**src/rtl/csel_sub_pipe_64bit.sv**
```systemverilog
// Pipelined carry-select subtractor: diff = a - b - bin, one SLICE-bit slice per stage.
// Every stage computes its slice for both borrow-in values and selects on the registered borrow.
module csel_sub_pipe_64bit #(
    parameter int WIDTH = 64,
    parameter int SLICE = 8
) (
    input  logic             clk,
    input  logic             rst,
    input  logic             in_valid,
    output logic             in_ready,
    input  logic [WIDTH-1:0] a,
    input  logic [WIDTH-1:0] b,
    input  logic             bin,
    output logic             out_valid,
    input  logic             out_ready,
    output logic [WIDTH-1:0] diff,
    output logic             bout,
    output logic             zero,
    output logic             ovf
);
    // WIDTH must be an integer multiple of SLICE.
    localparam int NST = WIDTH / SLICE;

    // Handshake: one global enable; stage 0 accepts whenever the whole pipe may advance.
    // in_valid/in_ready and out_valid/out_ready transfer on the same edge when both are high.
    logic en;

    logic             st_valid [NST];
    logic             st_bor   [NST];
    logic [WIDTH-1:0] st_a     [NST];
    logic [WIDTH-1:0] st_b     [NST];
    logic [WIDTH-1:0] st_diff  [NST];

    logic [WIDTH-1:0] nx_diff  [NST];
    logic             nx_bor   [NST];

    assign en       = ~out_valid | out_ready;
    assign in_ready = en;

    // Slice subtraction as a + ~b + ~borrow; borrow out is the inverted carry out.
    always_comb begin
        for (int k = 0; k < NST; k++) begin
            logic [SLICE-1:0] as;
            logic [SLICE-1:0] bs;
            logic [SLICE:0]   s0;
            logic [SLICE:0]   s1;
            logic             bo0;
            logic             bo1;
            as  = st_a[k][k*SLICE +: SLICE];
            bs  = st_b[k][k*SLICE +: SLICE];
            s0  = {1'b0, as} + {1'b0, ~bs} + {{SLICE{1'b0}}, 1'b1};
            s1  = {1'b0, as} + {1'b0, ~bs};
            bo0 = ~s0[SLICE];
            bo1 = ~s1[SLICE];
            nx_diff[k] = st_diff[k];
            nx_diff[k][k*SLICE +: SLICE] = st_bor[k] ? s1[SLICE-1:0] : s0[SLICE-1:0];
            nx_bor[k]  = st_bor[k] ? bo1 : bo0;
        end
    end

    always_ff @(posedge clk) begin
        if (rst) begin
            for (int k = 0; k < NST; k++) begin
                st_valid[k] <= 1'b0;
                st_bor[k]   <= 1'b0;
                st_a[k]     <= '0;
                st_b[k]     <= '0;
                st_diff[k]  <= '0;
            end
            out_valid <= 1'b0;
            diff      <= '0;
            bout      <= 1'b0;
            zero      <= 1'b0;
            ovf       <= 1'b0;
        end else if (en) begin
            st_valid[0] <= in_valid;
            st_bor[0]   <= bin;
            st_a[0]     <= a;
            st_b[0]     <= b;
            st_diff[0]  <= '0;
            for (int k = 1; k < NST; k++) begin
                st_valid[k] <= st_valid[k-1];
                st_bor[k]   <= nx_bor[k-1];
                st_a[k]     <= st_a[k-1];
                st_b[k]     <= st_b[k-1];
                st_diff[k]  <= nx_diff[k-1];
            end
            // Flags come from the completed difference and the operand MSBs carried along.
            out_valid <= st_valid[NST-1];
            diff      <= nx_diff[NST-1];
            bout      <= nx_bor[NST-1];
            zero      <= (nx_diff[NST-1] == '0);
            ovf       <= (st_a[NST-1][WIDTH-1] ^ st_b[NST-1][WIDTH-1])
                       & (st_a[NST-1][WIDTH-1] ^ nx_diff[NST-1][WIDTH-1]);
        end
    end

endmodule
```
**config.mk**
```make
export PLATFORM = asap7
export DESIGN_NAME = csel_sub_pipe_64bit
export DESIGN_NICKNAME = d
export VERILOG_FILES = /design/src/rtl/csel_sub_pipe_64bit.sv
export SDC_FILE = /design/constraint.sdc
export NUM_CORES = 1
export LEC_CHECK = 0
export BUFFER_PORTS_ARGS = -buffer_cell BUFx3_ASAP7_75t_R
export CORE_MARGIN = 0.75
export CORE_UTILIZATION = 50
export CORNER = WC
export DETAILED_ROUTE_END_ITERATION = 10
export GPL_TIMING_DRIVEN = 0
export PLACE_DENSITY = 0.72
export SLEW_MARGIN = 15
export SYNTH_ARGS = -nofsm -noshare
export SYNTH_HDL_FRONTEND = slang
export SYNTH_SLANG_ARGS = --single-unit
```
**constraint.sdc**
```tcl
# times in ps, capacitances in fF
create_clock -name clk -period 840 [get_ports clk]
set_input_delay 0 -clock clk [delete_from_list [all_inputs] [get_ports clk]]
set_output_delay 0 -clock clk [all_outputs]
set_load 1 [all_outputs]
```
**asap7_excerpts/config.mk**
```make
# From asap7/config.mk (excerpt)
# The design's config.mk overrides what is set with ?=.
export DONT_USE_CELLS          = *x1p*_ASAP7* *xp*_ASAP7*
export DONT_USE_CELLS          += SDF* ICG*
export IO_PLACER_H             ?= M4
export IO_PLACER_V             ?= M5
export PLACE_DENSITY ?= 0.60
export MIN_ROUTING_LAYER       ?= M2
export MIN_CLK_ROUTING_LAYER   ?= M4
export MAX_ROUTING_LAYER       ?= M7
```
**asap7_excerpts/tech.lef**
```lef
# From asap7/lef/asap7_tech_1x_201209.lef (excerpt)
LAYER M2
  TYPE ROUTING ;
  DIRECTION HORIZONTAL ;
  WIDTH 0.018 ;
  PITCH 0.045 0.036 ;
END M2
LAYER M3
  TYPE ROUTING ;
  DIRECTION VERTICAL ;
  PITCH 0.036 ;
  WIDTH 0.018 ;
END M3
LAYER M4
  TYPE ROUTING ;
  DIRECTION HORIZONTAL ;
  PITCH 0.048 ;
  WIDTH 0.024 ;
END M4
LAYER M5
  TYPE ROUTING ;
  DIRECTION VERTICAL ;
  PITCH 0.048 ;
  WIDTH 0.024 ;
END M5
LAYER M6
  TYPE ROUTING ;
  DIRECTION HORIZONTAL ;
  PITCH 0.064 ;
  WIDTH 0.032 ;
END M6
LAYER M7
  TYPE ROUTING ;
  DIRECTION VERTICAL ;
  PITCH 0.064 ;
  WIDTH 0.032 ;
  TYPE ROUTING ;
  DIRECTION VERTICAL ;
END M7
# From asap7/lef/asap7sc7p5t_28_R_1x_220121a.lef (excerpt)
SITE asap7sc7p5t
  CLASS CORE ;
  SIZE 0.054 BY 0.270 ;
END asap7sc7p5t
```
**asap7_excerpts/setRC.tcl**
```tcl
# From asap7/setRC.tcl (excerpt)
# Resistance in kohm and capacitance in fF, per um of wire. Final timing uses extracted values instead.
set_layer_rc -layer M2 -resistance 4.62311E-02 -capacitance 1.84542E-01
set_layer_rc -layer M3 -resistance 3.63251E-02 -capacitance 1.53955E-01
set_layer_rc -layer M4 -resistance 2.03083E-02 -capacitance 1.89434E-01
set_layer_rc -layer M5 -resistance 1.93005E-02 -capacitance 1.71593E-01
set_layer_rc -layer M6 -resistance 1.18619E-02 -capacitance 1.76146E-01
set_layer_rc -layer M7 -resistance 1.25311E-02 -capacitance 1.47030E-01
set_wire_rc -signal -resistance 3.23151E-02 -capacitance 1.73323E-01
set_wire_rc -clock -resistance 5.13971E-02 -capacitance 1.44549E-01
```
**asap7_excerpts/cells.lib**
```liberty
/* Parts of the Liberty data used for synthesis and timing (excerpt, values as in the source). It
   holds, for a selection of cell families, the type with the most instances after synthesis (run
   1). It also covers part of the worst setup path after layout (run 1). Some of that path's arcs
   have their delay table, in full. Further tables are examples, with their first few index points
   only. All files have the units and conditions of the first. Other cells, attributes and tables
   are omitted. */
/* asap7/lib/NLDM/asap7sc7p5t_INVBUF_RVT_SS_nldm_220122.lib.gz */
library (asap7sc7p5t_INVBUF_RVT_SS_nldm_211120) {
  delay_model : table_lookup;
  capacitive_load_unit (1,ff);
  leakage_power_unit : "1pW";
  time_unit : "1ps";
  voltage_unit : "1V";
  nom_temperature : 100;
  nom_voltage : 0.63;
  operating_conditions (PVT_0P63V_100C) {
    process : 1;
    temperature : 100;
    voltage : 0.63;
  }
  lu_table_template (delay_template_7x7_x1) {
    variable_1 : input_net_transition;
    variable_2 : total_output_net_capacitance;
  }
  cell (BUFx2_ASAP7_75t_R) {
    area : 0.0729;
    leakage_power () {
      value : 1885.9;
    }
    pin (Y) {
      direction : output;
      function : "A";
      timing () {
        related_pin : "A";
        timing_sense : positive_unate;
        timing_type : combinational;
        cell_fall (delay_template_7x7_x1) {
          index_1 ("5, 10, 20, 40, 80, 160, 320");
          index_2 ("1.44, 2.88, 5.76, 11.52, 23.04, 46.08, 92.16");
          values ( \
            "27.6902, 32.3373, 40.2369, 54.6986, 82.7959, 138.678, 250.223", \
            "29.3422, 33.9744, 41.8852, 56.3616, 84.4575, 140.361, 251.908", \
            "32.9584, 37.607, 45.5072, 60.0092, 88.1342, 144.035, 255.588", \
            "39.9892, 44.6455, 52.5143, 66.8659, 94.9252, 150.788, 262.339", \
            "51.0861, 56.051, 64.2226, 78.8034, 106.827, 162.144, 273.686", \
            "65.5947, 71.0918, 79.6918, 94.6481, 122.853, 178.479, 288.892", \
            "84.2326, 90.3932, 99.7744, 115.247, 143.56, 199.475, 310.949" \
          );
        }
      }
    }
    pin (A) {
      direction : input;
      capacitance : 0.5065;
    }
  }
}
/* asap7/lib/NLDM/asap7sc7p5t_OA_RVT_SS_nldm_211120.lib.gz */
library (asap7sc7p5t_OA_RVT_SS_nldm_211120) {
  power_lut_template (power_template_7x7_x1) {
    variable_1 : input_transition_time;
    variable_2 : total_output_net_capacitance;
  }
  cell (OA211x2_ASAP7_75t_R) {
    area : 0.11664;
    leakage_power () {
      value : 2244.72;
    }
    pin (Y) {
      direction : output;
      function : "(A1 * B * C) + (A2 * B * C)";
      internal_power () {
        related_pin : "C";
        when : "(!A1 * A2 * B)";
        rise_power (power_template_7x7_x1) {
          index_1 ("5, 10");
          index_2 ("1.44, 2.88, 5.76");
          values ( \
            "0.144204, 0.147983, 0.153356", \
            "0.143526, 0.147316, 0.152739" \
          );
        }
      }
    }
    pin (A1) {
      direction : input;
      capacitance : 0.452518;
    }
    pin (A2) {
      direction : input;
      capacitance : 0.481403;
    }
    pin (B) {
      direction : input;
      capacitance : 0.364942;
    }
    pin (C) {
      direction : input;
      capacitance : 0.375156;
    }
  }
}
/* asap7/lib/NLDM/asap7sc7p5t_SEQ_RVT_SS_nldm_220123.lib */
library (asap7sc7p5t_SEQ_RVT_SS_nldm_220123) {
  power_lut_template (passive_power_template_7x1) {
    variable_1 : input_transition_time;
  }
  cell (DFFHQNx1_ASAP7_75t_R) {
    area : 0.2916;
    leakage_power () {
      value : 3148.24;
    }
    pin (QN) {
      direction : output;
      function : "IQN";
    }
    pin (CLK) {
      direction : input;
      capacitance : 0.446638;
      internal_power () {
        when : "(!D * !QN)";
        fall_power (passive_power_template_7x1) {
          index_1 ("5, 10");
          values ( \
            "0.451302, 0.449199" \
          );
        }
      }
    }
    pin (D) {
      direction : input;
      capacitance : 0.524726;
    }
    ff (IQN,IQNN) {
      clocked_on : "CLK";
      next_state : "!D";
    }
  }
}
/* asap7/lib/NLDM/asap7sc7p5t_SIMPLE_RVT_SS_nldm_211120.lib.gz */
library (asap7sc7p5t_SIMPLE_RVT_SS_nldm_211120) {
  lu_table_template (delay_template_7x7_x1) {
    variable_1 : input_net_transition;
    variable_2 : total_output_net_capacitance;
  }
  cell (AND2x2_ASAP7_75t_R) {
    area : 0.08748;
    pin (Y) {
      direction : output;
      function : "(A * B)";
      timing () {
        related_pin : "A";
        timing_sense : positive_unate;
        timing_type : combinational;
        cell_fall (delay_template_7x7_x1) {
          index_1 ("5, 10, 20, 40, 80, 160, 320");
          index_2 ("1.44, 2.88, 5.76, 11.52, 23.04, 46.08, 92.16");
          values ( \
            "29.7527, 34.4868, 42.5076, 57.0719, 85.2622, 141.189, 252.828", \
            "31.3607, 36.1011, 44.1189, 58.6922, 86.8876, 142.822, 254.451", \
            "34.9035, 39.6551, 47.6741, 62.2518, 90.4581, 146.419, 258.05", \
            "42.3114, 47.0452, 55.0957, 69.66, 97.8873, 153.835, 265.47", \
            "54.4402, 59.4088, 67.629, 82.23, 110.448, 166.352, 277.993", \
            "70.7507, 76.2048, 84.874, 99.809, 128.063, 183.918, 295.538", \
            "92.7815, 98.9218, 108.398, 123.932, 152.463, 208.434, 320.044" \
          );
        }
      }
    }
    pin (A) {
      direction : input;
      capacitance : 0.447496;
    }
    pin (B) {
      direction : input;
      capacitance : 0.490388;
    }
  }
}
```
# Yosys cells after proc, flatten, opt, wreduce, memory -nomap -nowiden

Memories as Yosys holds them, arrays and structs flattened. A register that Yosys moved wholly into a read port is not among the register bits.
Cells that the tools add are included.

Register bits after elaboration: 67
Memory bits (writable): 1552
Input bits: 133
Output and inout bits: 69
Logic and storage cells: 156
Memories kept: 5

Add/sub/neg operators: 16
Muxes and demuxes: 61
Bitwise gates (word level): 69
Reduce and logical (&&, ||, !) cells: 1

Memories:

| name     | depth | bits a word | rd ports | clocked after Yosys merged registers in | write ports | line | source |
|---|---|---|---|---|---|---|---|
| st_a     | 8     | 64          | 8        | 0                                       | 8           | 30   | `logic [WIDTH-1:0] st_a [NST];` |
| st_b     | 8     | 64          | 8        | 0                                       | 8           | 31   | `logic [WIDTH-1:0] st_b [NST];` |
| st_diff  | 8     | 64          | 8        | 0                                       | 8           | 32   | `logic [WIDTH-1:0] st_diff [NST];` |
| st_bor   | 8     | 1           | 8        | 0                                       | 8           | 29   | `logic st_bor [NST];` |
| st_valid | 8     | 1           | 8        | 1                                       | 8           | 28   | `logic st_valid [NST];` |

Operators with widths:

| cell                                                           | count |
|---|---|
| 64-bit two-way mux                                             | 24 |
| 8-bit by 8-bit adder with 9-bit output                         | 8 |
| 9-bit by 1-bit adder with 9-bit output (second input constant) | 8 |
| 64-bit logical NOT                                             | 1 |
| 8-bit two-way mux                                              | 8 |
| 8-bit inverter                                                 | 8 |
| 1-bit bitwise OR                                               | 41 |
| 1-bit two-way mux                                              | 29 |
| 1-bit inverter                                                 | 17 |
| 1-bit bitwise XOR                                              | 2 |
| 1-bit bitwise AND                                              | 1 |

# Logic depth before layout (Yosys ltp)

Gate-level depths: netlist (run 1).

Word-level depth: 6
Depth in mapped cells: 15
Depth with buffers taken out: 14

# Worst setup path after synthesis (run 1)

OpenSTA, ideal clock, no wires.

Path kind: register to register
Start point: memory st_a[3][24]
End point: memory st_diff[4][31] (netlist: st_diff[1][31])
Setup time: 8.6 ps
Arrival time: 708.9 ps
Required time: 831.4 ps
Path slack: 122.5 ps
Stages on the path, launching flop included: 16
Path buffers: 1
Clock period less this slack: 717.5 ps
Path through: DFFHQNx1 > INVx1 > OA211x2 > AO21x1 > BUFx2 > MAJx2 > MAJx2 > MAJx2 > MAJx2 > FAx1 > INVx1 > FAx1 > OR3x1 > AND2x2 > AO21x1 > AND2x2

RTL lines:

| element            | line |
|---|---|
| start: declaration | 30 |
| end: declaration   | 32 |

# The excerpt's cells in the synthesized netlist (run 1)

Cells by type:

| cell type        | count | area of all instances (µm²) |
|---|---|---|
| BUFx2            | 1125  | 82.012 |
| DFFHQNx1         | 884   | 257.774 |
| OA211x2          | 832   | 97.044 |
| AND2x2           | 25    | 2.187 |
| other types (38) | 1795  | 150.087 |
| all cells        | 4661  | 589.105 |

# Cell delays on the worst setup path of the routed design (run 1)

With extracted wires. A load is pins plus wire; the timer also models wire resistance, so a delay can differ from the table's value at that load.

Path kind: register to register
Clock arrival at the launching flip-flop: 151.8 ps

Arc by arc:

| cell type | timing arc | transitions  | wire delay to the input (ps) | input slew (ps) | load capacitance (fF) | cell delay (ps) |
|---|---|---|---|---|---|---|
| DFFHQNx1  | CLK to QN  | rise to rise | 0.0                          | 24.6            | 3.35                  | 99.4 |
| INVx1     | A to Y     | rise to fall | 0.2                          | 66.2            | 1.12                  | 26.0 |
| OA211x2   | B to Y     | fall to fall | 0.1                          | 27.3            | 0.60                  | 56.5 |
| AO21x1    | B to Y     | fall to fall | 0.0                          | 20.1            | 0.60                  | 34.1 |
| BUFx2     | A to Y     | fall to fall | 0.0                          | 15.6            | 2.39                  | 34.4 |
| MAJx2     | C to Y     | fall to fall | 0.2                          | 19.8            | 1.11                  | 44.2 |
| MAJx2     | C to Y     | fall to fall | 0.1                          | 18.9            | 2.42                  | 48.9 |
| MAJx2     | C to Y     | fall to fall | 0.2                          | 25.3            | 0.95                  | 45.1 |
| MAJx2     | C to Y     | fall to fall | 0.1                          | 18.2            | 1.48                  | 45.2 |
| FAx1      | CI to CON  | fall to rise | 0.1                          | 20.5            | 0.66                  | 31.3 |
| INVx1     | A to Y     | rise to fall | 0.0                          | 61.3            | 1.78                  | 30.5 |
| FAx1      | A to SN    | fall to fall | 0.1                          | 33.1            | 1.78                  | 97.8 |
| OR3x1     | B to Y     | fall to fall | 0.1                          | 90.3            | 1.06                  | 61.5 |
| AND2x2    | A to Y     | fall to fall | 0.1                          | 25.1            | 0.67                  | 34.2 |
| AO21x1    | A2 to Y    | fall to fall | 0.1                          | 11.7            | 0.62                  | 29.7 |
| AND2x2    | B to Y     | fall to fall | 0.0                          | 16.0            | 0.57                  | 29.5 |

Arrival time: 901.5 ps
Required time: 979.0 ps
Path slack: 77.5 ps

==> results of run 1 <==
-- cells in the final DEF, fill, tap and decap left out, types with 22 or more instances in the layout --
| master | synthesis | final |
|---|---|---|
| FAx1 | 30 | 30 |
| BUFx2 | 1125 | 1581 |
| NAND2x1 | 777 | 777 |
| OR2x2 | 89 | 89 |
| AND2x2 | 25 | 25 |
| INVx1 | 574 | 574 |
| MAJx2 | 30 | 30 |
| BUFx16f | 0 | 44 |
| XNOR2x2 | 85 | 85 |
| XOR2x2 | 22 | 22 |
| DFFHQNx1 | 884 | 884 |
| BUFx3 | 4 | 204 |
| OA211x2 | 832 | 832 |
-- tightest hold or removal path, stage by stage --
cell and delay [ps]:
BUFx2 19, BUFx3 21, BUFx2 22, OR2x2 24
BUFx2 22, OA211x2 31, BUFx2 24
-- registers in the layout, summed over array words and instances (netlist names) --
| register | count |
|---|---|
| ovf | 1 |
| zero | 1 |
| st_a | 288 |
| bout | 1 |
| st_valid | 8 |
| diff | 64 |
| out_valid | 1 |
| st_bor | 8 |
| st_b | 288 |
| st_diff | 224 |
-- synth_stat cells (19+ instances only) --
master,number
FAx1,30
BUFx2,1125
XNOR2x2,85
NAND2x1,777
XOR2x2,22
MAJx2,30
OAI22x1,19
AND2x2,25
DFFHQNx1,884
INVx1,574
OA211x2,832
OR2x2,89
-- worst paths after layout --
path	start	end	slack [ps]	depth (start not counted)
worst max-delay path	st_a[3][24]$_SDFFCE_PN0P_	st_diff[1][31]$_SDFFCE_PN0P_	77	15
worst min-delay path	a[20]	st_a[0][20]$_SDFFCE_PN0P_	13	7
worst max register to register	st_a[3][24]$_SDFFCE_PN0P_	st_diff[1][31]$_SDFFCE_PN0P_	77	15
worst min register to register	st_diff[0][139]$_SDFFCE_PN0P_	st_diff[0][139]$_SDFFCE_PN0P_	80	1
-- repair_timing --
action,4_1_cts,5_1_grt
endpoints found under the hold margin,146,0
setup buffers,0,0
hold buffers,452,0
-- per-stage QoR --
stage / hold WS [ps] / util (%) / std cells / setup WS (ps) / power (mW)
floorplan: 37.5 / - / 4661 / 122 / 1.32
global placement: 67.2 / 52.8 / 5177 / 96.2 / 1.37
detailed placement: 67.5 / 52.8 / 5177 / 92.4 / 1.37
CTS: 4.70 / 57.4 / 5713 / 81.0 / 2.11
global route: 6.24 / 57.4 / 5713 / 57.7 / 2.15
finish: 13.5 / 57.4 / 5713 / 77.5 / 2.11
-- cells by family (layout without fill, tap and decap cells) --
logic type      Yosys count  after routing  synth area share (%)
flops                   884            884                  43.8
compound gates          940            940                  18.8
fa+ha+maj                60             60                  1.71
xor+xnor                109            109                  2.97
simple gates            962            962                  14.4
buf+inv                1706           2442                  18.3
-- where the power goes --
| part | switching, mW | internal, mW | leakage (nW) |
|---|---|---|---|
| logic | 0.106 | 0.174 | 6760 |
| registers | 0.0308 | 1.05 | 2340 |
| clock network | 0.336 | 0.404 | 450 |
| total | 0.473 | 1.62 | 9550 |
-- per-layer routing --
layer | track usage (%) | vias up | routed length (µm)
M7 | 0 | - | 3
M6 | 0 | 2 | 0
M5 | 1.91 | 2 | 316
M4 | 2.56 | 243 | 1200
M3 | 24.3 | 1946 | 6160
M2 | 28.0 | 21600 | 4960
M1 | - | 15600 | -
-- area by class of cell --
class                           instances  area share (%)
Tap cell                              316            1.38
Sequential cell                       884            38.5
Inverter                              576            3.77
Clock inverter                          7           0.139
Clock buffer                           77            3.05
Buffer                               1130            12.3
Timing Repair Buffer                  652            7.53
Multi-Input combinational cell       2071            33.4
==> out/metrics.cfg, run 1 <==
[clock_tree]
htreeDepth = 2
cts_tree = done
numCtsBuffers = 48
cts.sinks = 884
path_clk_slew_ps = 25
cts_resized = 0
clk_latency_ps = 153
clk_path_buf_depth = 3
cts_root_buf = BUFx8

[grt]
track_usage_pct = 11.7
grt_pass1_wl_mm = 18.6
overflow = 0
grt_max_degree = 25
grt_pass1_vias = 34400

[timing]
period_share_pct = 90.8
fin_worst_skew_ps = 17.8
period_minus_slack_ps = 763
fmax_mhz = 1310
finalSetupViolCount = 0
tns_ps = 0
hold_violations = 0
slew_headroom_pct = 51.7
worst_pin_slew_ps = 154
finalMaxSlewViolations = 0
rsz0062_at_grt = no

[critical_path]
slowest_delay_ps = 99
crit_required_ps = 979
startpoint_type = flip-flop
cp-end-kind = flip-flop
worstPathArrival_ps = 902
critical_path.slowest_cell = DFFHQNx1
critical_path.top_delay_family = adder cells
cp_num_buf_inv = 3
cp_cell_sequence = INVx1 -> OA211x2 -> AO21x1 -> BUFx2 -> MAJx2 -> MAJx2 -> MAJx2 -> MAJx2 -> FAx1 -> INVx1 -> FAx1 -> OR3x1 -> AND2x2 -> AO21x1 -> AND2x2
critPathMaxFanout = 3
critical_path_class = flip-flop to flip-flop
crit_top_cell = MAJx2

[yosys]
yosysSeqAreaShare_pct = 43.8
syn_area_um2 = 589
synth.top_cell.area_share_pct = 43.8
ys_seq_elements = 884
ys.flop_type = DFFHQNx1
synth_area_leaders = DFFHQNx1 (44%), OA211x2 (16%), BUFx2 (14%)
synth_nets = 4824
postSynthCellCount = 4661
synth_warnings = 1
async_flop_share_pct = 0
avgSynthCellArea_um2 = 0.126
synth_top_cell_by_area = DFFHQNx1
netlist-cell-type-count = 42

[place]
place_area_um2 = 616
port_buffers = 200
routabilityCongestion = 0.582
dp_hpwl_mm = 9.45

[floorplanning]
die_y_um = 35.8
die_x_um = 35.8
dieArea_mm2 = 0.00128
initial_core_util_pct = 50.5
fp.coreArea_mm2 = 0.00117
ioPinCount = 202
core.rowCount = 126

[routing]
drcViolationCount = 0
drt_pass1_iterations = 4
via_count = 39400
viasPerCell = 6.89
ant_nets = 0
routed_wl_mm = 12.6
wl_per_cell_um = 2.21
initialDrtViolationCount = 1068

[hold_path]
hp-class = input pin to flip-flop

[layout]
syn_to_final_growth_pct = 13.8
drive_above_1_share_pct = 55.1
regArea_um2 = 258
diodes = 0
nNetsFinal = 5526
fillers = 5924
multi_input_area_um2 = 224
design_area_um2 = 670

[power_and_ir_drop]
peakVddDrop_v = 0.00199
powerDensity_mw_per_mm2 = 3140
leakagePower_nw = 9550

[run]
drv_cap = 0

[run_status]
status = complete, no violations

(Power assumes the default switching activity.)
==> run 2, diff against run 1 <==
--- a/config.mk
+++ b/config.mk
@@ -6,12 +6,14 @@
 export NUM_CORES = 1
 export LEC_CHECK = 0
 export BUFFER_PORTS_ARGS = -buffer_cell BUFx3_ASAP7_75t_R
+export CELL_PAD_IN_SITES_DETAIL_PLACEMENT = 1
+export CELL_PAD_IN_SITES_GLOBAL_PLACEMENT = 1
 export CORE_MARGIN = 0.75
-export CORE_UTILIZATION = 50
+export CORE_UTILIZATION = 49
 export CORNER = WC
 export DETAILED_ROUTE_END_ITERATION = 10
 export GPL_TIMING_DRIVEN = 0
-export PLACE_DENSITY = 0.72
+export PLACE_DENSITY = 0.84
 export SLEW_MARGIN = 15
 export SYNTH_ARGS = -nofsm -noshare
 export SYNTH_HDL_FRONTEND = slang
==> out/metrics.cfg, run 2 (same netlist as run 1, synthesis figures left out) <==
[routing]
dr_wl_m4_mm = 1.21  ; +0.33%
dr_wl_m3_mm = 7.46  ; +21%
ant_nets = 0  ; unchanged
wl_per_cell_um = 2.53  ; +14%
drt_pass1_iterations = 6  ; +2
viasPerCell = 7.15  ; +3.7%
via_count = 40900  ; +3.9%
initialDrtViolationCount = 1045  ; -2.2%
routed_wl_mm = 14.5  ; +14%
drcViolationCount = 0  ; unchanged
wl_m2_mm = 5.51  ; +11%

[layout]
final_cell_mix = BUFx2 (1586), DFFHQNx1 (884), OA211x2 (832), NAND2x1 (777), INVx1 (574)
reg_top3 = st_a (288), st_b (288), st_diff (224)
syn_to_final_growth_pct = 14.0
postLayoutCoreUtil_pct = 56.1  ; -1.3 points
layout_commonest_cell = BUFx2
nNetsFinal = 5529  ; +0.054%
fillers = 8446  ; +43%
drive_above_1_share_pct = 55.2  ; +0.066 points
diodes = 0  ; unchanged

[timing]
finalMaxSlewViolations = 0  ; unchanged
fmax_mhz = 1290  ; -1.4%
rsz0062_at_grt = no
worst_pin_slew_ps = 170  ; +15.6 ps
finalSetupViolCount = 0  ; unchanged
fin_worst_skew_ps = 17.8  ; +0.00500 ps
tns_ps = 0  ; unchanged
period_minus_slack_ps = 773  ; +10.8 ps
hold_violations = 0  ; unchanged
period_share_pct = 92.1  ; +1.3 points
slew_headroom_pct = 46.9  ; -4.9 points

[clock_tree]
cts_resized = 0  ; unchanged
clk_latency_ps = 153  ; about the same
cts_tree = done
holdBufCountCts = 454  ; +0.44%
cts.sinks = 884  ; unchanged
numCtsBuffers = 49  ; +2.1%
cts_root_buf = BUFx8
post-cts-setup-buffers = 0  ; unchanged
htreeDepth = 2  ; unchanged
clk_path_buf_depth = 3  ; unchanged
path_clk_slew_ps = 28  ; +3 ps

[floorplanning]
die_y_um = 36.2  ; +0.97%
die_x_um = 36.2  ; +0.97%
dieArea_mm2 = 0.00131  ; +2.0%
initial_core_util_pct = 49.2  ; -1.3 points
ioPinCount = 202  ; unchanged
core.rowCount = 128  ; +1.6%
fp.coreArea_mm2 = 0.00120  ; +2.5%

[place]
dp_hpwl_mm = 10.2  ; +8.1%
routabilityCongestion = 0.589  ; +1.2%
port_buffers = 200  ; unchanged

[power_and_ir_drop]
leakagePower_nw = 9580  ; +0.25%
powerDensity_mw_per_mm2 = 3190  ; +1.6%
peakVddDrop_v = 0.00157  ; -21%

[critical_path]
crit_required_ps = 993  ; +14 ps
critPathMaxFanout = 3  ; unchanged
critical_path_class = flip-flop to flip-flop
startpoint_type = flip-flop
worstPathArrival_ps = 927  ; +25 ps
rr_startpoint = st_a[1][8]$_SDFFCE_PN0P_
crit_start = st_a[1][8]$_SDFFCE_PN0P_
cp-end-kind = flip-flop

[run]
drv_cap = 0  ; unchanged

[hold_path]
hp-start = a[13]
hp-class = input pin to flip-flop

[grt]
grt_pass1_wl_mm = 21.5  ; +15%
overflow = 0  ; unchanged
track_usage_pct = 13.1  ; +1.4 points
grt_max_degree = 25  ; unchanged
grt_pass1_vias = 38400  ; +12%

[run_status]
status = complete, no violations

run 2: worst max-delay path, cell delays in order (launching register included):
cell,delay (ps)
DFFHQNx1,103
INVx1,32
OA211x2,60
AO21x1,35
BUFx3,32
MAJx2,43
MAJx2,51
AOI21x1,24
OA22x2,37
BUFx3,29
FAx1,125
AND3x1,77
AOI21x1,28
AO32x1,58
AO21x1,35
run 2: power by group:
group          internal [mW]  total (mW)  switching [mW]
combinational          0.175       0.294           0.113
sequential              1.05        1.08          0.0320
clock                  0.425       0.770           0.345
total                   1.65        2.14           0.490
run 2: metal layers:
metal,global-route usage (%),up-vias,share of wire (%)
M1,-,15600,-
M2,30.1,23100,38
M3,29.1,1980,52
M4,2.02,250,8.3
M5,1.89,5,1.9
M6,0,0,0.13
M7,0,-,0
run 2: area by class of cell:
type                    instances  area [µm²]  share of cell area (%)
repair buffers                654        50.6                    7.53
multi-input cells            2071         224                    33.3
flip-flops and latches        884         258                    38.4
clock buffers                  82        21.5                    3.21
clock inverters                 8       0.977                   0.145
well taps                     321        9.36                    1.39
plain buffers                1130        82.5                    12.3
inverters                     576        25.2                    3.76
run 2: path summary, 6_finish.rpt:
path	to	slack, ps	cells after the start
worst min register to register	diff[63]$_SDFFE_PP0P_	77	1
worst max-delay path	st_bor[0][2]$_SDFFCE_PN0P_	67	14
worst min-delay path	st_a[0][13]$_SDFFCE_PN0P_	15	7
worst max register to register	st_bor[0][2]$_SDFFCE_PN0P_	67	14
run 2: per-stage QoR:
step           instance area (µm²)  worst slack [ps]  hold slack (ps)  cells  total power, mW
3_3_place_gp                   616              93.2             59.0   5182             1.37
4_1_cts                        672              85.9             3.36   5726             2.14
2_1_floorplan                  589               122             37.5   4661             1.32
6_report                       672              66.7             15.2   5726             2.14
5_1_grt                        672              56.9             7.04   5726             2.19
3_5_place_dp                   616              88.1             60.1   5182             1.37
